==> config.mk <==
export PLATFORM = asap7
export DESIGN_NAME = matrix_scan_controller
export DESIGN_NICKNAME = d
export VERILOG_FILES = /design/src/rtl/matrix_scan_controller.sv
export SDC_FILE = /design/constraint.sdc
export NUM_CORES = 1
export LEC_CHECK = 0
export BUFFER_PORTS_ARGS = -buffer_cell BUFx2_ASAP7_75t_R
export CORE_MARGIN = 1
export CORE_UTILIZATION = 53
export CORNER = BC
export DETAILED_ROUTE_END_ITERATION = 7
export HOLD_SLACK_MARGIN = 5.0
export PLACE_DENSITY = 0.85
export SKIP_CTS_REPAIR_TIMING = 1
export SLEW_MARGIN = 20
export SYNTH_ARGS = -nofsm -noshare
export SYNTH_HDL_FRONTEND = slang
export SYNTH_SLANG_ARGS = --single-unit
==> constraint.sdc <==
# times in ps, capacitances in fF
create_clock -name clock -period 330 [get_ports clock]
set_input_delay 33 -clock clock [delete_from_list [all_inputs] [get_ports clock]]
set_output_delay 33 -clock clock [all_outputs]
set_load 1 [all_outputs]
==> src/rtl/matrix_scan_controller.sv <==
// Purpose: scans a 5-column LED matrix (one-hot col, per-column row data, blanking + dwell per column)
//          from a 3-pattern mirrored image; new images are double-buffered and swapped at frame start.
// Latency: a transfer accepted in frame N is displayed from frame N+1 (N+2 if frame N was still draining).
// Backpressure: load_ready = pending buffer empty; a held load_valid waits until the next frame boundary frees it.
// Ports: clock/reset (async active-low), enable (0 blanks and parks the scan), pattern_in/load_valid/load_ready
//        (image load handshake), col (one-hot column), row (row data for driven column), frame_start (1-cycle pulse).
module matrix_scan_controller #(
  parameter int ROWS  = 7,
  parameter int DWELL = 1000,
  parameter int BLANK = 16
) (
  input  logic                clock,
  input  logic                reset,
  input  logic                enable,
  input  logic [3*ROWS-1:0]   pattern_in,
  input  logic                load_valid,
  output logic                load_ready,
  output logic [4:0]          col,
  output logic [ROWS-1:0]     row,
  output logic                frame_start
);

  localparam int MAXC = (DWELL > BLANK) ? DWELL : BLANK;
  localparam int CW   = $clog2(MAXC + 1);
  localparam logic [CW-1:0] DWELL_LAST = CW'(DWELL - 1);
  // Unreachable when BLANK=0 (blank state is never entered); kept in range anyway.
  localparam logic [CW-1:0] BLANK_LAST = CW'((BLANK > 0) ? BLANK - 1 : 0);

  typedef enum logic [1:0] {
    S_IDLE  = 2'd0,
    S_BLANK = 2'd1,
    S_DRIVE = 2'd2
  } state_t;

  // Every column slot opens with blanking unless blanking is disabled.
  localparam state_t SLOT_FIRST = (BLANK > 0) ? S_BLANK : S_DRIVE;

  state_t            state, state_nx;
  logic [2:0]        idx, idx_nx;
  logic [CW-1:0]     cnt, cnt_nx;
  logic              boundary;
  logic [3*ROWS-1:0] active;
  logic [3*ROWS-1:0] pending;
  logic              pending_full;

  assign load_ready = !pending_full;

  // Next-state: enable=0 overrides everything and parks the scan at column 4.
  always_comb begin
    state_nx = state;
    idx_nx   = idx;
    cnt_nx   = cnt + 1'b1;
    boundary = 1'b0;
    if (!enable) begin
      state_nx = S_IDLE;
      idx_nx   = 3'd4;
      cnt_nx   = '0;
    end else begin
      case (state)
        S_IDLE: begin
          state_nx = SLOT_FIRST;
          idx_nx   = 3'd4;
          cnt_nx   = '0;
          boundary = 1'b1;
        end
        S_BLANK: begin
          if (cnt == BLANK_LAST) begin
            state_nx = S_DRIVE;
            cnt_nx   = '0;
          end
        end
        S_DRIVE: begin
          if (cnt == DWELL_LAST) begin
            state_nx = SLOT_FIRST;
            cnt_nx   = '0;
            if (idx == 3'd0) begin
              idx_nx   = 3'd4;
              boundary = 1'b1;
            end else begin
              idx_nx = idx - 3'd1;
            end
          end
        end
        default: begin
          state_nx = S_IDLE;
          idx_nx   = 3'd4;
          cnt_nx   = '0;
        end
      endcase
    end
  end

  always_ff @(posedge clock or negedge reset) begin
    if (!reset) begin
      state        <= S_IDLE;
      idx          <= 3'd4;
      cnt          <= '0;
      frame_start  <= 1'b0;
      active       <= '0;
      pending      <= '0;
      pending_full <= 1'b0;
    end else begin
      state       <= state_nx;
      idx         <= idx_nx;
      cnt         <= cnt_nx;
      frame_start <= boundary;
      // Swap and accept are mutually exclusive: accept needs pending empty,
      // swap needs it full. A load on a boundary edge with pending empty
      // therefore lands in pending and waits for the following frame.
      if (boundary && pending_full) begin
        active       <= pending;
        pending_full <= 1'b0;
      end
      if (load_valid && !pending_full) begin
        pending      <= pattern_in;
        pending_full <= 1'b1;
      end
    end
  end

  // Output decode from registered state: at most one column bit, and row
  // data only while a column is actually driven.
  always_comb begin
    col = '0;
    row = '0;
    if (state == S_DRIVE) begin
      case (idx)
        3'd4: begin col = 5'b10000; row = active[ROWS-1:0];        end
        3'd3: begin col = 5'b01000; row = active[2*ROWS-1:ROWS];   end
        3'd2: begin col = 5'b00100; row = active[3*ROWS-1:2*ROWS]; end
        3'd1: begin col = 5'b00010; row = active[2*ROWS-1:ROWS];   end
        3'd0: begin col = 5'b00001; row = active[ROWS-1:0];        end
        default: begin col = '0; row = '0; end
      endcase
    end
  end

endmodule

==> asap7_excerpts/config.mk <==
# From asap7/config.mk (excerpt)
# The design's config.mk overrides what is set with ?=.
export DONT_USE_CELLS          = *x1p*_ASAP7* *xp*_ASAP7*
export DONT_USE_CELLS          += SDF* ICG*
export IO_PLACER_H             ?= M4
export IO_PLACER_V             ?= M5
export PLACE_DENSITY ?= 0.60
export MIN_ROUTING_LAYER       ?= M2
export MIN_CLK_ROUTING_LAYER   ?= M4
export MAX_ROUTING_LAYER       ?= M7
==> asap7_excerpts/tech.lef <==
# From asap7/lef/asap7_tech_1x_201209.lef (excerpt)
LAYER M1
  TYPE ROUTING ;
  DIRECTION VERTICAL ;
  PITCH 0.036 ;
  WIDTH 0.018 ;
END M1
LAYER M2
  TYPE ROUTING ;
  DIRECTION HORIZONTAL ;
  WIDTH 0.018 ;
  PITCH 0.045 0.036 ;
END M2
LAYER M3
  TYPE ROUTING ;
  DIRECTION VERTICAL ;
  PITCH 0.036 ;
  WIDTH 0.018 ;
END M3
LAYER M4
  TYPE ROUTING ;
  DIRECTION HORIZONTAL ;
  PITCH 0.048 ;
  WIDTH 0.024 ;
END M4
LAYER M5
  TYPE ROUTING ;
  DIRECTION VERTICAL ;
  PITCH 0.048 ;
  WIDTH 0.024 ;
END M5
LAYER M6
  TYPE ROUTING ;
  DIRECTION HORIZONTAL ;
  PITCH 0.064 ;
  WIDTH 0.032 ;
END M6
LAYER M7
  TYPE ROUTING ;
  DIRECTION VERTICAL ;
  PITCH 0.064 ;
  WIDTH 0.032 ;
  TYPE ROUTING ;
  DIRECTION VERTICAL ;
END M7
# From asap7/lef/asap7sc7p5t_28_R_1x_220121a.lef (excerpt)
SITE asap7sc7p5t
  CLASS CORE ;
  SIZE 0.054 BY 0.270 ;
END asap7sc7p5t
==> asap7_excerpts/setRC.tcl <==
# From asap7/setRC.tcl (excerpt)
# kohm/um and fF/um, for estimates until the routed wires are extracted.
set_layer_rc -layer M2 -resistance 4.62311E-02 -capacitance 1.84542E-01
set_layer_rc -layer M3 -resistance 3.63251E-02 -capacitance 1.53955E-01
set_layer_rc -layer M4 -resistance 2.03083E-02 -capacitance 1.89434E-01
set_layer_rc -layer M5 -resistance 1.93005E-02 -capacitance 1.71593E-01
set_layer_rc -layer M6 -resistance 1.18619E-02 -capacitance 1.76146E-01
set_layer_rc -layer M7 -resistance 1.25311E-02 -capacitance 1.47030E-01
set_wire_rc -signal -resistance 3.23151E-02 -capacitance 1.73323E-01
set_wire_rc -clock -resistance 5.13971E-02 -capacitance 1.44549E-01
==> asap7_excerpts/cells.lib <==
/* Parts of the Liberty data used for synthesis and timing (excerpt, values as in the source).
   Cells: for some kinds of gate, the type with the most instances after synthesis of run 1. Some
   cells of the worst setup path after layout of run 1 are included. Delay tables are given for some
   arcs of that path. Of an arc's conditions, only those that set its delay on the path are kept.
   The other tables are samples, cut to their first index points. All files have the units and
   conditions of the first. Everything else is left out. */
/* asap7/lib/NLDM/asap7sc7p5t_AO_RVT_FF_nldm_211120.lib.gz */
library (asap7sc7p5t_AO_RVT_FF_nldm_211120) {
  delay_model : table_lookup;
  capacitive_load_unit (1,ff);
  leakage_power_unit : "1pW";
  time_unit : "1ps";
  voltage_unit : "1V";
  input_threshold_pct_fall : 50;
  input_threshold_pct_rise : 50;
  nom_temperature : 0;
  nom_voltage : 0.77;
  output_threshold_pct_fall : 50;
  output_threshold_pct_rise : 50;
  slew_lower_threshold_pct_fall : 10;
  slew_lower_threshold_pct_rise : 10;
  slew_upper_threshold_pct_fall : 90;
  slew_upper_threshold_pct_rise : 90;
  operating_conditions (PVT_0P77V_0C) {
    process : 1;
    temperature : 0;
    voltage : 0.77;
  }
  lu_table_template (delay_template_7x7_x1) {
    variable_1 : input_net_transition;
    variable_2 : total_output_net_capacitance;
  }
  cell (AO21x1_ASAP7_75t_R) {
    area : 0.08748;
    leakage_power () {
      value : 82.0151;
    }
    pin (Y) {
      direction : output;
      function : "(A1 * A2) + (B)";
    }
    pin (A1) {
      direction : input;
      capacitance : 0.620008;
    }
    pin (A2) {
      direction : input;
      capacitance : 0.634173;
    }
    pin (B) {
      direction : input;
      capacitance : 0.634463;
    }
  }
  cell (AO32x1_ASAP7_75t_R) {
    area : 0.11664;
    pin (Y) {
      direction : output;
      function : "(A1 * A2 * A3) + (B1 * B2)";
      timing () {
        related_pin : "B1";
        timing_sense : positive_unate;
        timing_type : combinational;
        when : "(A1 * A2 * !A3 * B2)";
        cell_rise (delay_template_7x7_x1) {
          index_1 ("5, 10, 20, 40, 80, 160, 320");
          index_2 ("0.72, 1.44, 2.88, 5.76, 11.52, 23.04, 46.08");
          values ( \
            "16.8329, 19.613, 24.254, 32.4048, 47.7453, 77.9582, 138.234", \
            "18.3232, 21.0975, 25.7432, 33.883, 49.1919, 79.4527, 139.728", \
            "20.9916, 23.7609, 28.403, 36.5695, 51.9224, 82.1477, 142.43", \
            "25.0875, 27.9222, 32.6875, 40.9668, 56.3739, 86.591, 146.889", \
            "30.5432, 33.4858, 38.3202, 46.7112, 62.3064, 92.6008, 152.949", \
            "37.4331, 40.6787, 45.7846, 54.3027, 69.8692, 100.239, 161.05", \
            "45.7148, 49.4236, 55.0615, 64.0474, 79.7327, 110.122, 170.542" \
          );
        }
      }
    }
    pin (A1) {
      direction : input;
      capacitance : 0.555933;
    }
    pin (A2) {
      direction : input;
      capacitance : 0.469737;
    }
    pin (A3) {
      direction : input;
      capacitance : 0.517448;
    }
    pin (B1) {
      direction : input;
      capacitance : 0.485909;
    }
    pin (B2) {
      direction : input;
      capacitance : 0.443089;
    }
  }
}
/* asap7/lib/NLDM/asap7sc7p5t_INVBUF_RVT_FF_nldm_220122.lib.gz */
library (asap7sc7p5t_INVBUF_RVT_FF_nldm_211120) {
  cell (BUFx2_ASAP7_75t_R) {
    area : 0.0729;
    leakage_power () {
      value : 86.9786;
    }
    pin (Y) {
      direction : output;
      function : "A";
    }
    pin (A) {
      direction : input;
      capacitance : 0.577042;
    }
  }
}
/* asap7/lib/NLDM/asap7sc7p5t_SIMPLE_RVT_FF_nldm_211120.lib.gz */
library (asap7sc7p5t_SIMPLE_RVT_FF_nldm_250407) {
  lu_table_template (delay_template_7x7) {
    variable_1 : input_net_transition;
    variable_2 : total_output_net_capacitance;
  }
  power_lut_template (power_template_7x7) {
    variable_1 : input_transition_time;
    variable_2 : total_output_net_capacitance;
  }
  cell (AND2x2_ASAP7_75t_R) {
    area : 0.08748;
    pin (Y) {
      direction : output;
      function : "(A * B)";
      timing () {
        related_pin : "A";
        timing_sense : positive_unate;
        timing_type : combinational;
        cell_rise (delay_template_7x7) {
          index_1 ("5, 10, 20, 40, 80, 160, 320");
          index_2 ("1.44, 2.88, 5.76, 11.52, 23.04, 46.08, 92.16");
          values ( \
            "14.6598, 17.17, 21.5001, 29.4075, 44.7369, 75.1888, 135.979", \
            "15.6383, 18.1461, 22.4705, 30.3905, 45.7243, 76.1816, 136.974", \
            "17.3846, 19.9057, 24.2429, 32.1739, 47.51, 77.9639, 138.773", \
            "19.8962, 22.4671, 26.8813, 34.9042, 50.2666, 80.7151, 141.524", \
            "23.2849, 25.939, 30.4172, 38.4643, 53.8928, 84.4278, 145.21", \
            "27.1954, 30.0272, 34.6335, 42.7842, 58.2199, 88.7112, 149.591", \
            "30.6448, 33.8535, 38.8418, 47.1981, 62.8445, 93.355, 154.276" \
          );
        }
      }
    }
    pin (A) {
      direction : input;
      capacitance : 0.565527;
    }
    pin (B) {
      direction : input;
      capacitance : 0.577011;
    }
  }
  cell (AND4x1_ASAP7_75t_R) {
    area : 0.10206;
    cell_leakage_power : 60.849;
    leakage_power () {
      value : 60.849;
    }
    pin (Y) {
      direction : output;
      function : "(A * B * C * D)";
      internal_power () {
        related_pin : "D";
        rise_power (power_template_7x7) {
          index_1 ("5, 10, 20");
          index_2 ("0.72, 1.44, 2.88");
          values ( \
            "0.358386, 0.365175, 0.376376", \
            "0.349175, 0.355834, 0.366583", \
            "0.339403, 0.345154, 0.354913" \
          );
        }
      }
    }
    pin (A) {
      direction : input;
      capacitance : 0.65759;
    }
    pin (B) {
      direction : input;
      capacitance : 0.613859;
    }
    pin (C) {
      direction : input;
      capacitance : 0.612111;
    }
    pin (D) {
      direction : input;
      capacitance : 0.630056;
    }
  }
  cell (NOR2x1_ASAP7_75t_R) {
    area : 0.08748;
    cell_leakage_power : 45.8729;
    leakage_power () {
      value : 45.8729;
    }
    pin (Y) {
      direction : output;
      function : "(!A * !B)";
    }
    pin (A) {
      direction : input;
      capacitance : 1.08944;
    }
    pin (B) {
      direction : input;
      capacitance : 1.10419;
    }
  }
}
/* asap7/lib/NLDM/asap7sc7p5t_SEQ_RVT_FF_nldm_220123.lib */
library (asap7sc7p5t_SEQ_RVT_FF_nldm_220123) {
  lu_table_template (delay_template_7x7) {
    variable_1 : input_net_transition;
    variable_2 : total_output_net_capacitance;
  }
  power_lut_template (passive_power_template_7x1) {
    variable_1 : input_transition_time;
  }
  cell (DFFASRHQNx1_ASAP7_75t_R) {
    area : 0.37908;
    leakage_power () {
      value : 190.671;
    }
    pin (QN) {
      direction : output;
      function : "IQN";
      timing () {
        related_pin : "CLK";
        timing_sense : non_unate;
        timing_type : rising_edge;
        cell_fall (delay_template_7x7) {
          index_1 ("5, 10, 20, 40, 80, 160, 320");
          index_2 ("0.72, 1.44, 2.88, 5.76, 11.52, 23.04, 46.08");
          values ( \
            "36.5224, 40.4407, 46.7566, 56.3899, 71.9257, 99.6584, 153.253", \
            "38.0546, 41.9779, 48.2945, 57.9249, 73.4601, 101.169, 154.744", \
            "40.8568, 44.7739, 51.0991, 60.73, 76.2625, 103.966, 157.508", \
            "45.0069, 48.9207, 55.2367, 64.8754, 80.4174, 108.155, 161.747", \
            "50.5199, 54.4289, 60.7485, 70.3828, 85.9414, 113.695, 167.257", \
            "57.7569, 61.6462, 67.9493, 77.5765, 93.1119, 120.851, 174.49", \
            "66.8251, 70.6945, 76.9778, 86.5942, 102.135, 129.85, 183.41" \
          );
        }
      }
    }
    pin (CLK) {
      direction : input;
      capacitance : 0.503152;
      internal_power () {
        when : "(!D * !RESETN * !SETN * !QN)";
        rise_power (passive_power_template_7x1) {
          index_1 ("5, 10, 20");
          values ( \
            "0.3345, 0.32966, 0.324972" \
          );
        }
      }
    }
    pin (D) {
      direction : input;
      capacitance : 0.623429;
    }
    pin (RESETN) {
      direction : input;
      capacitance : 0.802909;
    }
    pin (SETN) {
      direction : input;
      capacitance : 1.16446;
    }
    ff (IQN,IQNN) {
      clear : "!SETN";
      clocked_on : "CLK";
      next_state : "!D";
      preset : "!RESETN";
    }
  }
}
== Word-level counts from Yosys, hierarchy flattened ==
Index checks and enable logic that the tools add are counted.
Operators by class
  eq/ne operators: 11
  reduce and logical (&&, ||, !) cells: 10
  multiplexer cells: 22
  add/subtract/negate cells: 2
Operators with widths (number)
  $mux 10: 3
  $pmux 5 s5: 1
  $pmux 7 s3: 1
  $pmux 10 s2: 1
  $add 10x1->10 const B: 1
  $eq 10x10->1 const B: 1
  $eq 10x4->1 const B: 1
  $mux 3: 3
  $mux 7: 1
  $eq 3x2->1 const B: 2
  $mux 2: 3
  $ne 3x3->1 const B: 2
  $pmux 2 s3: 1
  $pmux 3 s2: 1
  $mux 1: 5
  $mux 5: 1
  $reduce_and 2->1: 2
  $reduce_or 2->1: 2
  $eq 3x1->1 const B: 1
  $eq 3x3->1 const B: 1
  $logic_not 3->1: 1
  $sub 3x1->3 const B: 1
  $eq 2x1->1 const B: 1
  $eq 2x2->1 const B: 1
  other kinds (6): 7
Word-level totals
  bits in registers: 59
  output and inout bits: 14
  logic and storage cells: 52

== Depth between registers and ports, before layout ==
Gate-level depths: netlist of run 1.
  depth in word-level cells: 8
  mapped depth: 7
  gate-level depth less buffers: 4

== Worst setup path after synthesis of run 1 ==
OpenSTA, ideal clock, no wires.
  path kind: flip-flop to flip-flop
  start: register cnt[0]
  end: register cnt[9]
  clock period less this slack: 196.9 ps
  path buffers: 1
  stages on the path, launching flop included: 6
  path slack: 133.1 ps
  data required time: 315.2 ps
  data arrival time: 182.1 ps
  cells stage by stage: DFFASRHQNx1 -> BUFx6f -> OR5x1 -> OR5x1 -> XOR2x2 -> AND3x2
Between the ends
  longest elaborated chain between the ends: 4
  elaborated cells on any way between the ends: 7
  classes of those cells: 1 x add/sub; 2 x eq/ne; 4 x mux
RTL lines
  from (decl): line 40  | logic [CW-1:0] cnt, cnt_nx;
  from (signal assigned): line 105  | cnt <= cnt_nx;
  $add 10x1->10 (tied with other cells): line 52  | cnt_nx = cnt + 1'b1;
  $mux 10 (on tied branches): line 73, 67
  $pmux 10 s2 *: line 59  | case (state)
  $mux 10 *: line 54  | if (!enable) begin
  net cnt_nx[9]: line 40
The timed path passes the listed nets; every way through them passes the cells marked *.
A chain may end at the register's enable or synchronous reset.

== Worst setup path after layout of run 1 ==
  start: register state[1]
  end: output row[0]
Between the ends
  longest elaborated chain between the ends: 2
RTL lines
  from (decl): line 38  | state_t state, state_nx;
  from (signal assigned): line 103  | state <= state_nx;
  $eq 2x2->1: line 126  | if (state == S_DRIVE) begin
  $mux 7: line 126
  to (decl): line 19  | output logic [ROWS-1:0] row,
No other way between the ends.

== Use of the excerpt's cells after synthesis of run 1 ==
Instances and area
  DFFASRHQNx1: number 59, total area 22.366 um^2
  AND4x1: number 31, total area 3.164 um^2
  AND2x2: number 29, total area 2.537 um^2
  AO21x1: number 26, total area 2.274 um^2
  NOR2x1: number 22, total area 1.925 um^2
  BUFx2: number 19, total area 1.385 um^2
  AO32x1: number 7, total area 0.816 um^2
  other types (23): number 149, total area 17.744 um^2
  total: number 342, total area 52.211 um^2

== Worst setup path after layout of run 1, arc by arc ==
Extracted parasitics: loads include the wires, and delays are computed at the effective capacitance, not at the whole load.
Launch
  path kind: flip-flop to output port
  launch clock arrival: 43.9 ps
Arc by arc
  DFFASRHQNx1: arc CLK to QN, transitions rise to fall, input wire delay 0.0 ps, input slew 23.2 ps, fanout 2, output load 1.60 fF, arc delay 46.1 ps, output arrival 90.0 ps
  INVx1: arc A to Y, transitions fall to rise, input wire delay 0.1 ps, input slew 20.1 ps, fanout 11, output load 8.22 fF, arc delay 29.8 ps, output arrival 119.9 ps
  AND2x2: arc A to Y, transitions rise to rise, input wire delay 1.1 ps, input slew 53.6 ps, fanout 5, output load 3.56 fF, arc delay 24.5 ps, output arrival 145.5 ps
  AND4x1: arc D to Y, transitions rise to rise, input wire delay 0.5 ps, input slew 16.2 ps, fanout 7, output load 4.82 fF, arc delay 35.7 ps, output arrival 181.7 ps
  AO32x1: arc B1 to Y, transitions rise to rise, input wire delay 1.1 ps, input slew 36.7 ps, fanout 1, output load 1.17 fF, arc delay 26.1 ps, output arrival 209.0 ps
  BUFx2: arc A to Y, transitions rise to rise, input wire delay 0.2 ps, input slew 13.2 ps, fanout 1, output load 1.31 fF, arc delay 15.0 ps, output arrival 224.1 ps
End of the path
  data arrival time: 224.3 ps
  data required time: 297.0 ps
  path slack: 72.7 ps

==> metrics.txt, run 1 <==
# TYPE chip_impl_metric gauge
chip_impl_metric{name="max_stage_delay",unit="ps"} 46
chip_impl_metric{name="drive_above_1_share",unit="%"} 31.1
chip_impl_metric{name="final-setup-viol-count",unit=""} 0
chip_impl_metric{name="whs",unit="ps"} 9.96
chip_impl_metric{name="die_w",unit="um"} 11.9
chip_impl_info{name="combinational_family_with_the_most_area_after_synthesis",value="simple AND/OR/NAND/NOR gates"} 1
chip_impl_metric{name="cp_num_buf_inv",unit=""} 2
chip_impl_metric{name="floorplan.rows",unit=""} 36
chip_impl_info{name="hold_crit_path_type",value="in -> reg"} 1
chip_impl_info{name="path_delay_family",value="simple AND/OR/NAND/NOR gates"} 1
chip_impl_metric{name="cts_htree_levels",unit=""} 3
chip_impl_metric{name="clkTransAtPathRegs",unit="ps"} 23
chip_impl_metric{name="crit_fanout",unit=""} 11
chip_impl_metric{name="post_synth_xor_area_fraction",unit="%"} 0.922
chip_impl_metric{name="vdd.ir_drop.worst",unit="V"} 0.00346
chip_impl_metric{name="m2_usage",unit="%"} 18.9
chip_impl_metric{name="dr_total_vias",unit=""} 3557
chip_impl_metric{name="detailed_place.area",unit="um^2"} 57.2
chip_impl_metric{name="io_pins",unit=""} 39
chip_impl_info{name="rsz_0062_raised_after_global_routing",value="false"} 1
chip_impl_info{name="layout.cells.most_common_list",value="BUFx2_ASAP7_75t_R (71), DFFASRHQNx1_ASAP7_75t_R (59), TIEHIx1_ASAP7_75t_R (59), AND4x1_ASAP7_75t_R (31), AND2x2_ASAP7_75t_R (29)"} 1
chip_impl_metric{name="grt_pass1_vias",unit=""} 3180
chip_impl_metric{name="total_track_usage",unit="%"} 8.05
chip_impl_metric{name="power.density",unit="nW/um^2"} 12600
chip_impl_metric{name="compound_gate_portion_of_the_synthesized_area",unit="%"} 23.8
chip_impl_metric{name="report.power.total",unit="mW"} 0.760
chip_impl_metric{name="synth-simple-area-share",unit="%"} 25.5
chip_impl_info{name="run_status",value="finished, final reports clean"} 1
chip_impl_metric{name="final_cell_count_no_fill",unit=""} 519
chip_impl_metric{name="placement.io_buffers",unit=""} 38
chip_impl_metric{name="synth_cell_type_count",unit=""} 30
chip_impl_metric{name="final_cell_area",unit="um^2"} 60.4
chip_impl_metric{name="synth_warnings",unit=""} 1
chip_impl_metric{name="routed_wire_length_per_instance",unit="um"} 1.72
chip_impl_metric{name="leakage_power_summed_over_all_cells",unit="nW"} 28.6
chip_impl_info{name="criticalPathCategory",value="reg -> out"} 1
chip_impl_info{name="layout.cells.most_common",value="BUFx2_ASAP7_75t_R"} 1
chip_impl_metric{name="max_clock_freq",unit="MHz"} 3890
chip_impl_metric{name="gp_congestion",unit=""} 0.579
chip_impl_metric{name="placedCellCount",unit=""} 482
chip_impl_metric{name="number_of_inserted_diodes",unit=""} 0
chip_impl_metric{name="largest_net_degree_at_the_start_of_global_routing",unit=""} 60
chip_impl_metric{name="fin_worst_skew",unit="ps"} 4.59
chip_impl_metric{name="core_area",unit="um^2"} 96.1
chip_impl_metric{name="slew_violations",unit=""} 0
chip_impl_metric{name="period_needed",unit="ps"} 257
chip_impl_metric{name="ant_nets",unit=""} 0
chip_impl_info{name="cp-start-kind",value="flop"} 1
chip_impl_metric{name="firstDrtPassIters",unit=""} 4
chip_impl_info{name="cts_root_buffer",value="BUFx2_ASAP7_75t_R"} 1
chip_impl_metric{name="cts_buffers",unit=""} 9
chip_impl_metric{name="worst_skew_pair.late_latency",unit="ps"} 45
chip_impl_info{name="setup.worst_path.end_class",value="primary output"} 1
chip_impl_metric{name="initial_core_util",unit="%"} 54.4
chip_impl_metric{name="ys_seq_elements",unit=""} 59
chip_impl_metric{name="grt_use_m4",unit="%"} 3.41
chip_impl_metric{name="design.final.nets",unit=""} 468
chip_impl_metric{name="timing.max_slew.rel_slack",unit="%"} 38.0
chip_impl_metric{name="synth_sequential_area_ratio",unit="%"} 42.8
chip_impl_metric{name="synth_adder_area_share",unit="%"} 0
chip_impl_metric{name="tns",unit="ps"} 0
chip_impl_metric{name="gr-usage-m3",unit="%"} 15.2
chip_impl_metric{name="drtIter0Drc",unit=""} 106
chip_impl_info{name="ordered_cell_list_for_the_critical_path",value="INVx1 -> AND2x2 -> AND4x1 -> AO32x1 -> BUFx2"} 1
chip_impl_metric{name="final.period_utilization",unit="%"} 78.0
chip_impl_info{name="cts_tree",value="built"} 1
chip_impl_metric{name="synthesis.instances",unit=""} 342
chip_impl_metric{name="postRouteWirelength",unit="um"} 892
chip_impl_metric{name="synthToLayoutAreaGrowth",unit="%"} 15.7
chip_impl_info{name="cp_slowest_cell",value="DFFASRHQNx1_ASAP7_75t_R"} 1
chip_impl_metric{name="worst-endpoint-arrival",unit="ps"} 224
chip_impl_metric{name="die_area",unit="um^2"} 142
chip_impl_metric{name="report.final.hold_viol_count",unit=""} 0
chip_impl_metric{name="cts.sink_count",unit=""} 59
chip_impl_metric{name="tightest_slew",unit="ps"} 199
chip_impl_metric{name="timing.critical_path.required",unit="ps"} 297
chip_impl_metric{name="post-route-drc-count",unit=""} 0
chip_impl_metric{name="grt_overflow",unit=""} 0
chip_impl_metric{name="cts.path.max_buffers",unit=""} 2
chip_impl_metric{name="syn_area",unit="um^2"} 52.2
chip_impl_metric{name="grt_pass1_wl",unit="um"} 1470
chip_impl_metric{name="max-cap-violations",unit=""} 0
chip_impl_metric{name="post_drt_via_cell_ratio",unit=""} 6.85
chip_impl_metric{name="die_h",unit="um"} 11.9
chip_impl_metric{name="hpwl",unit="um"} 642
chip_impl_metric{name="syn_area_per_cell",unit="um^2"} 0.153
chip_impl_info{name="grt-busiest-layer",value="M2"} 1
[sequential cells by signal, indices dropped and copies added (netlist names)]
name	count
active	21
pending	21
cnt	10
idx	3
state	2
frame_start	1
pending_full	1
[worst min-delay path, cell delays in order]
cell and delay [ps]:
BUFx2_ASAP7_75t_R 10, BUFx2_ASAP7_75t_R 12, AO21x1_ASAP7_75t_R 14
[cells in the mapped netlist]
cell type	instances	share of area, %
OAI21x1_ASAP7_75t_R	5	1.1
BUFx2_ASAP7_75t_R	19	2.7
OR4x1_ASAP7_75t_R	3	0.59
AND4x1_ASAP7_75t_R	31	6.1
BUFx6f_ASAP7_75t_R	5	1.4
OAI22x1_ASAP7_75t_R	8	2.2
INVx1_ASAP7_75t_R	15	1.3
OA21x2_ASAP7_75t_R	1	0.20
OA211x2_ASAP7_75t_R	1	0.22
AND3x2_ASAP7_75t_R	1	0.20
AO31x2_ASAP7_75t_R	20	8.9
AOI21x1_ASAP7_75t_R	22	4.9
AND2x2_ASAP7_75t_R	29	4.9
AOI22x1_ASAP7_75t_R	1	0.28
AO32x1_ASAP7_75t_R	7	1.6
NAND2x1_ASAP7_75t_R	10	1.7
NAND3x1_ASAP7_75t_R	1	0.31
TIEHIx1_ASAP7_75t_R	1	0.084
OR2x2_ASAP7_75t_R	3	0.50
OR5x1_ASAP7_75t_R	2	0.45
AND5x1_ASAP7_75t_R	3	0.67
NOR3x1_ASAP7_75t_R	2	0.61
NAND3x2_ASAP7_75t_R	1	0.56
AND3x1_ASAP7_75t_R	28	4.7
BUFx3_ASAP7_75t_R	9	1.5
XOR2x2_ASAP7_75t_R	3	0.92
OR3x1_ASAP7_75t_R	4	0.67
DFFASRHQNx1_ASAP7_75t_R	59	43
NOR2x1_ASAP7_75t_R	22	3.7
AO21x1_ASAP7_75t_R	26	4.4
[metrics by stage]
stage	setup slack, ps	util [%]
after floorplan	133	-
after global placement	110	59.5
after detailed placement	107	59.5
after CTS	75.0	61.2
after global routing	65.5	62.9
final	72.7	62.9
[metal layers]
metal	part of all wire [%]	routed length (um)	up-vias
M1	-	-	1377
M2	36	317	1929
M3	49	440	229
M4	13	117	22
M5	1.9	17	0
M6	0	0	0
M7	0	0	-
[final timing paths]
| kind | slack, ps | startpoint | depth (start not counted) | endpoint |
|---|---|---|---|---|
| max in group asynchronous | 246 | reset | 1 | idx[2] |
| worst max-delay path | 73 | state[1] | 5 | row[0] |
| worst max register to register | 99 | idx[0] | 4 | active[14] |
| worst min-delay path | 10 | pattern_in[10] | 3 | pending[10] |
| worst min register to register | 50 | pending_full | 1 | pending_full |
| min in group asynchronous | 19 | reset | 1 | cnt[2] |
[cells by family (layout without fill, tap and decap cells)]
| group | Yosys count | after routing |
|---|---|---|
| buf+inv | 48 | 95 |
| other cells | 1 | 59 |
| simple gates | 140 | 140 |
| xor+xnor | 3 | 3 |
| flops | 59 | 59 |
| compound gates | 91 | 91 |
[power by group]
part           leakage [nW]  switching [mW]  internal, mW
sequential             6.77          0.0511         0.302
clock                  1.32          0.0924         0.118
combinational          20.5          0.0878         0.109
total                  28.6           0.231         0.529
[area by class of cell]
type	instances	area [um^2]
multi-input combinational	234	26.2
tie	59	2.58
clock buffer	15	1.68
fill	466	35.6
timing repair buffer	65	4.81
inverter	15	0.656
sequential	59	22.4
tap	72	2.10
Power figures use the tool's default switching activity.
==> run 2: changes to the inputs <==
--- a/config.mk
+++ b/config.mk
@@ -5,6 +5,7 @@
 export SDC_FILE = /design/constraint.sdc
 export NUM_CORES = 1
 export LEC_CHECK = 0
+export ABC_AREA = 1
 export BUFFER_PORTS_ARGS = -buffer_cell BUFx2_ASAP7_75t_R
 export CORE_MARGIN = 1
 export CORE_UTILIZATION = 53
==> constraint.sdc (replaced) <==
# times in ps, capacitances in fF
create_clock -name clock -period 250 [get_ports clock]
set_input_delay 25 -clock clock [delete_from_list [all_inputs] [get_ports clock]]
set_output_delay 25 -clock clock [all_outputs]
set_load 1 [all_outputs]
==> run 2 against run 1 <==
Cell count grew 7.5%; utilization grew 3.6 points; synthesized cell count shrank 1.8%; count of clock-buffer cells in the layout is the same; combinational power grew to 3.2 times the previous value; register-to-register slack lost 77 ps; critical path type unchanged; largest power group is now combinational logic.
==> metrics.txt, run 2 <==
# TYPE chip_impl_metric gauge
chip_impl_info{name="synth.top_cells.by_area",value="DFFASRHQNx1_ASAP7_75t_R (43%), NAND3x2_ASAP7_75t_R (11%), NOR2x1_ASAP7_75t_R (7.0%)"} 1
chip_impl_metric{name="firstDrtPassIters",unit=""} 4
chip_impl_metric{name="grt_pass1_vias",unit=""} 3051
chip_impl_metric{name="tns",unit="ps"} 0
chip_impl_info{name="cp_slowest_cell",value="DFFASRHQNx1_ASAP7_75t_R"} 1
chip_impl_metric{name="die_w",unit="um"} 11.9
chip_impl_metric{name="cp_num_buf_inv",unit=""} 3
chip_impl_metric{name="largest_net_degree_at_the_start_of_global_routing",unit=""} 44
chip_impl_metric{name="fin_worst_skew",unit="ps"} 3.63
chip_impl_metric{name="cts_buffers",unit=""} 9
chip_impl_metric{name="post-route-drc-count",unit=""} 0
chip_impl_info{name="cts_root_buffer",value="BUFx2_ASAP7_75t_R"} 1
chip_impl_metric{name="hpwl",unit="um"} 643
chip_impl_metric{name="initial_core_util",unit="%"} 54.6
chip_impl_info{name="synth_most_common_cell",value="DFFASRHQNx1_ASAP7_75t_R"} 1
chip_impl_metric{name="synth_cell_type_count",unit=""} 30
chip_impl_info{name="layout.cells.most_common",value="BUFx2_ASAP7_75t_R"} 1
chip_impl_metric{name="grt_pass1_wl",unit="um"} 1420
chip_impl_metric{name="synthesis.instances",unit=""} 336
chip_impl_metric{name="power.density",unit="nW/um^2"} 22800
chip_impl_metric{name="max_clock_freq",unit="MHz"} 4220
chip_impl_metric{name="routed_wire_length_per_instance",unit="um"} 1.51
chip_impl_metric{name="slew_violations",unit=""} 0
chip_impl_info{name="leading_registers_by_flop_count",value="active: 21 flops, pending: 21 flops, cnt: 10 flops"} 1
chip_impl_metric{name="crit_fanout",unit=""} 10
chip_impl_metric{name="tightest_slew",unit="ps"} 138
chip_impl_metric{name="dr_total_vias",unit=""} 3237
chip_impl_metric{name="ys_seq_elements",unit=""} 59
chip_impl_metric{name="synthDominantCellAreaShare",unit="%"} 42.6
chip_impl_info{name="setup.worst_path.end_class",value="primary output"} 1
chip_impl_metric{name="whs",unit="ps"} 9.47
chip_impl_metric{name="cts_htree_levels",unit=""} 3
chip_impl_metric{name="final-setup-viol-count",unit=""} 0
chip_impl_info{name="synthTopCellsByCount",value="DFFASRHQNx1_ASAP7_75t_R (59), INVx1_ASAP7_75t_R (55), NOR2x1_ASAP7_75t_R (42)"} 1
chip_impl_info{name="rsz_0062_raised_after_global_routing",value="false"} 1
chip_impl_metric{name="post_drt_via_cell_ratio",unit=""} 5.80
chip_impl_info{name="crit_end",value="row[4]"} 1
chip_impl_metric{name="number_of_inserted_diodes",unit=""} 0
chip_impl_metric{name="ff2ff_path_depth",unit=""} 8
chip_impl_metric{name="drive_above_1_share",unit="%"} 36.6
chip_impl_metric{name="leakage_power_summed_over_all_cells",unit="nW"} 30.9
chip_impl_metric{name="final.period_utilization",unit="%"} 94.9
chip_impl_metric{name="die_h",unit="um"} 11.9
chip_impl_info{name="r2r_end",value="active[17]"} 1
chip_impl_metric{name="ant_nets",unit=""} 0
chip_impl_info{name="layout.cells.most_common_list",value="BUFx2_ASAP7_75t_R (94), DFFASRHQNx1_ASAP7_75t_R (59), TIEHIx1_ASAP7_75t_R (59), INVx1_ASAP7_75t_R (54), NOR2x1_ASAP7_75t_R (42)"} 1
chip_impl_metric{name="die_area",unit="um^2"} 143
chip_impl_metric{name="cp.depth",unit=""} 6
chip_impl_metric{name="synth_warnings",unit=""} 1
chip_impl_metric{name="placement.io_buffers",unit=""} 38
chip_impl_metric{name="clkTransAtPathRegs",unit="ps"} 22
chip_impl_metric{name="gp_congestion",unit=""} 0.539
chip_impl_metric{name="vdd.ir_drop.worst",unit="V"} 0.00760
chip_impl_info{name="cts_tree",value="built"} 1
chip_impl_metric{name="final_critical_path_setup_slack",unit="ps"} 12.8
chip_impl_metric{name="synth-async-reset-ratio",unit="%"} 100
chip_impl_metric{name="max_stage_delay",unit="ps"} 51
chip_impl_metric{name="synth_sequential_area_ratio",unit="%"} 42.6
chip_impl_info{name="cp-start-kind",value="flop"} 1
chip_impl_metric{name="timing.critical_path.required",unit="ps"} 225
chip_impl_metric{name="drtIter0Drc",unit=""} 70
chip_impl_metric{name="postRouteWirelength",unit="um"} 844
chip_impl_metric{name="report.power.total",unit="mW"} 1.45
chip_impl_info{name="synth-main-ff-cell",value="DFFASRHQNx1_ASAP7_75t_R"} 1
chip_impl_metric{name="max-cap-violations",unit=""} 0
chip_impl_metric{name="period_needed",unit="ps"} 237
chip_impl_metric{name="worst_skew_pair.late_latency",unit="ps"} 44
chip_impl_metric{name="timing.max_slew.rel_slack",unit="%"} 57.0
chip_impl_info{name="run_status",value="finished, final reports clean"} 1
chip_impl_metric{name="design.final.nets",unit=""} 507
chip_impl_info{name="post-synth-top-area-cell",value="DFFASRHQNx1_ASAP7_75t_R"} 1
chip_impl_metric{name="cts.sink_count",unit=""} 59
chip_impl_metric{name="io_pins",unit=""} 39
chip_impl_metric{name="cts.path.max_buffers",unit=""} 2
chip_impl_metric{name="syn_area_per_cell",unit="um^2"} 0.156
chip_impl_metric{name="report.final.hold_viol_count",unit=""} 0
chip_impl_info{name="worst_r2r_startpoint",value="state[1]"} 1
chip_impl_metric{name="syn_area",unit="um^2"} 52.4
chip_impl_info{name="ordered_cell_list_for_the_critical_path",value="BUFx3 -> INVx1 -> AND3x1 -> AND2x2 -> AO22x1 -> BUFx2"} 1
chip_impl_metric{name="core_area",unit="um^2"} 96.1
chip_impl_metric{name="fill_cells",unit=""} 468
chip_impl_metric{name="placement.setup.worst_slack",unit="ps"} 42.7
chip_impl_metric{name="final_core_util",unit="%"} 66.5
chip_impl_metric{name="synthToLayoutAreaGrowth",unit="%"} 21.8
chip_impl_metric{name="floorplan.rows",unit=""} 36
chip_impl_info{name="hold_crit_path_type",value="in -> async"} 1
chip_impl_metric{name="regToRegSetupSlack",unit="ps"} 22
chip_impl_metric{name="grt_overflow",unit=""} 0
chip_impl_metric{name="total_track_usage",unit="%"} 7.90
chip_impl_info{name="startpoint",value="idx[1]"} 1
chip_impl_metric{name="worst-endpoint-arrival",unit="ps"} 212
chip_impl_info{name="criticalPathCategory",value="reg -> out"} 1
chip_impl_info{name="path_delay_family",value="buffers and inverters"} 1
## run 2: metal layers
layer / wire length, um / up-vias / track usage, % / share of wire (%)
M6: 0 / 0 / 0 / 0
M7: 0 / - / 0 / 0
M2: 304 / 1733 / 18.2 / 36
M5: 25 / 0 / 2.83 / 3.0
M3: 422 / 200 / 15.4 / 50
M4: 92 / 28 / 2.53 / 11
M1: - / 1276 / - / -
## run 2: kinds of logic after synthesis
| family | Yosys count | share of synthesized area [%] |
|---|---|---|
| simple gates | 119 | 31.4 |
| buf+inv | 79 | 9.37 |
| compound gates | 71 | 14.4 |
| flops | 59 | 42.6 |
| xor+xnor | 7 | 2.14 |
| other cells | 1 | 0.0834 |
## run 2: where the power goes
group | switching, mW | internal (mW)
registers | 0.0699 | 0.484
clock network | 0.124 | 0.156
logic | 0.390 | 0.230
## run 2: worst min-delay path by stage
stage                     depth (start not counted)           to  slack (ps)      startpoint
after global routing                              3   pending[7]          10           reset
after global placement                            2  pending[17]          40  pattern_in[17]
after CTS                                         2  pending[11]         -10  pattern_in[11]
after detailed placement                          2  pending[17]          40  pattern_in[17]
final                                             3   pending[7]           9           reset
after floorplan                                   0       idx[2]        -0.8           reset
## run 2: worst min-delay path: cells and delay by family
family / cells / cell delay (ps)
buf+inv: 3 / 55
## run 2: cell type report
type | instances | area [um^2] | share of cell area (%)
tie cells | 59 | 2.58 | 4.04
repair buffers | 96 | 7.30 | 11.4
inverters | 60 | 2.71 | 4.25
clock buffers | 15 | 1.68 | 2.63
multi-input cells | 197 | 25.1 | 39.3
flip-flops and latches | 59 | 22.4 | 35.0
well taps | 72 | 2.10 | 3.29
## run 2: stage by stage
step	instance area, um^2	cells
after floorplan	55.0	394
after global placement	58.6	494
after detailed placement	58.6	494
after CTS	60.2	509
after global routing	63.9	558
final	63.9	558
==> run 3: changes to the inputs <==
--- a/config.mk
+++ b/config.mk
@@ -10,6 +10,7 @@
 export CORE_MARGIN = 1
 export CORE_UTILIZATION = 53
 export CORNER = BC
+export CTS_BUF_LIST = BUFx8_ASAP7_75t_R
 export DETAILED_ROUTE_END_ITERATION = 7
 export HOLD_SLACK_MARGIN = 5.0
 export PLACE_DENSITY = 0.85
==> run 3 against run 2 <==
Flip-flop and latch count is the same; cell count shrank 4.8%; register-to-register slack is essentially flat; final area shrank 2.6%; largest cell class unchanged; sequential share of layout area grew 0.95 points; non-clock buffer count shrank 27; clock power grew 13%; routed wire length shrank 0.95%; worst setup slack gained 1.5 ps.
==> metrics.txt, run 3 (same netlist as run 2, synthesis figures left out) <==
# TYPE chip_impl_metric gauge
chip_impl_metric{name="regToRegSetupSlack",unit="ps"} 22
chip_impl_info{name="layout.cells.most_common_list",value="BUFx2_ASAP7_75t_R (60), DFFASRHQNx1_ASAP7_75t_R (59), TIEHIx1_ASAP7_75t_R (59), INVx1_ASAP7_75t_R (56), NOR2x1_ASAP7_75t_R (42)"} 1
chip_impl_metric{name="final-setup-viol-count",unit=""} 0
chip_impl_metric{name="gp_congestion",unit=""} 0.539
chip_impl_metric{name="slew_violations",unit=""} 0
chip_impl_metric{name="worst-endpoint-arrival",unit="ps"} 211
chip_impl_metric{name="m3WireLength",unit="um"} 422
chip_impl_metric{name="vdd.ir_drop.worst",unit="V"} 0.00752
chip_impl_metric{name="grt_overflow",unit=""} 0
chip_impl_metric{name="io_pins",unit=""} 39
chip_impl_metric{name="hpwl",unit="um"} 643
chip_impl_metric{name="post_drt_via_cell_ratio",unit=""} 5.89
chip_impl_info{name="hold_crit_path_type",value="in -> async"} 1
chip_impl_info{name="leading_registers_by_flop_count",value="active: 21 flops, pending: 21 flops, cnt: 10 flops"} 1
chip_impl_metric{name="drive_above_1_share",unit="%"} 32.5
chip_impl_metric{name="ff2ff_path_depth",unit=""} 8
chip_impl_metric{name="number_of_inserted_diodes",unit=""} 0
chip_impl_metric{name="design.final.nets",unit=""} 480
chip_impl_info{name="layout.cells.most_common",value="BUFx2_ASAP7_75t_R"} 1
chip_impl_metric{name="ant_nets",unit=""} 0
chip_impl_metric{name="routed_wire_length_per_instance",unit="um"} 1.57
chip_impl_metric{name="final.period_utilization",unit="%"} 94.3
chip_impl_metric{name="report.power.total",unit="mW"} 1.48
chip_impl_info{name="worst_r2r_startpoint",value="state[1]"} 1
chip_impl_metric{name="timing.critical_path.required",unit="ps"} 225
chip_impl_metric{name="clkTransAtPathRegs",unit="ps"} 10
chip_impl_metric{name="placement.setup.worst_slack",unit="ps"} 42.7
chip_impl_metric{name="cts.sink_count",unit=""} 59
chip_impl_metric{name="dr_wl_m4",unit="um"} 82
chip_impl_metric{name="initial_core_util",unit="%"} 54.6
chip_impl_info{name="cp-start-kind",value="flop"} 1
chip_impl_metric{name="postRouteWirelength",unit="um"} 836
chip_impl_info{name="r2r_end",value="active[17]"} 1
chip_impl_metric{name="post-route-drc-count",unit=""} 0
chip_impl_metric{name="total_track_usage",unit="%"} 8.00
chip_impl_metric{name="period_needed",unit="ps"} 236
chip_impl_metric{name="tightest_slew",unit="ps"} 136
chip_impl_info{name="run_status",value="finished, final reports clean"} 1
chip_impl_metric{name="cts.path.max_buffers",unit=""} 2
chip_impl_metric{name="leakage_power_summed_over_all_cells",unit="nW"} 29.8
chip_impl_metric{name="timing.max_slew.rel_slack",unit="%"} 57.4
chip_impl_info{name="criticalPathCategory",value="reg -> out"} 1
chip_impl_metric{name="report.final.hold_viol_count",unit=""} 0
chip_impl_metric{name="max_clock_freq",unit="MHz"} 4240
chip_impl_metric{name="wl_m2",unit="um"} 308
chip_impl_metric{name="power.density",unit="nW/um^2"} 23900
chip_impl_metric{name="worst_skew_pair.late_latency",unit="ps"} 39
chip_impl_metric{name="firstDrtPassIters",unit=""} 3
chip_impl_metric{name="max-cap-violations",unit=""} 0
chip_impl_metric{name="fill_cells",unit=""} 471
chip_impl_metric{name="final_critical_path_setup_slack",unit="ps"} 14.3
chip_impl_info{name="cts_root_buffer",value="BUFx8_ASAP7_75t_R"} 1
chip_impl_metric{name="synthToLayoutAreaGrowth",unit="%"} 18.5
chip_impl_metric{name="drtIter0Drc",unit=""} 56
chip_impl_metric{name="die_h",unit="um"} 11.9
chip_impl_metric{name="fin_worst_skew",unit="ps"} 1.83
chip_impl_metric{name="die_w",unit="um"} 11.9
chip_impl_metric{name="placement.io_buffers",unit=""} 38
chip_impl_metric{name="crit_fanout",unit=""} 10
chip_impl_info{name="setup.worst_path.end_class",value="primary output"} 1
chip_impl_info{name="cts_tree",value="built"} 1
chip_impl_metric{name="cts_buffers",unit=""} 9
chip_impl_info{name="rsz_0062_raised_after_global_routing",value="false"} 1
chip_impl_metric{name="floorplan.rows",unit=""} 36
chip_impl_metric{name="tns",unit="ps"} 0
chip_impl_metric{name="die_area",unit="um^2"} 143
chip_impl_metric{name="cts_htree_levels",unit=""} 3
chip_impl_metric{name="dr_total_vias",unit=""} 3130
chip_impl_metric{name="core_area",unit="um^2"} 96.1
chip_impl_metric{name="grt_pass1_wl",unit="um"} 1430
chip_impl_metric{name="largest_net_degree_at_the_start_of_global_routing",unit=""} 44
chip_impl_metric{name="grt_pass1_vias",unit=""} 3063
[run 3: cell count changes in the layout (fill, tap and decap cells not counted), sizes merged]
cell / previous run / this run
BUF: 111 / 79
INV: 60 / 65
[run 3: area by class of cell]
cell class,instances,area (um^2),share of cell area [%]
Tie cell,59,2.58,4.15
Timing Repair Buffer,69,5.28,8.49
Sequential cell,59,22.4,36.0
Multi-Input combinational cell,197,25.1,40.4
Tap cell,72,2.10,3.38
Inverter,60,2.71,4.36
Clock inverter,5,0.262,0.422
Clock buffer,10,1.75,2.81
[run 3: how the worst max path moves through the flow]
stage                  start          to  slack [ps]
finish                idx[0]      row[0]          14
global route          idx[0]      row[1]           7
CTS                   idx[0]      row[4]          15
detailed placement  state[1]  active[17]          43
global placement    state[1]   active[6]          49
floorplan             idx[1]   active[3]          56
[run 3: stage by stage]
stage          utilization (%)  cells  hold WS, ps  instance area (um^2)
4_1_cts                   63.1    509        -2.38                  60.6
2_1_floorplan                -    394       -0.792                  55.0
5_1_grt                   64.7    531         8.90                  62.2
6_report                  64.7    531         9.89                  62.2
3_3_place_gp              61.0    494         39.7                  58.6
3_5_place_dp              61.0    494         39.9                  58.6
[run 3: layer usage]
metal  global-route usage [%]  share of wire (%)
M2                       18.1                 37
M3                       15.8                 50
M4                       3.13                9.8
M5                       2.38                2.6
M6                          0                  0
M7                          0                  0
[run 3: power by group]
group	internal, mW	switching (mW)
logic	0.223	0.387
clock network	0.185	0.131
registers	0.487	0.0712
total	0.895	0.589
[run 3: critical path, cell delays in order (launching register included)]
cell and delay, ps:
DFFASRHQNx1_ASAP7_75t_R 58, BUFx3_ASAP7_75t_R 26, NOR2x1_ASAP7_75t_R 22, AO32x1_ASAP7_75t_R 29
AO22x1_ASAP7_75t_R 20, BUFx2_ASAP7_75t_R 15
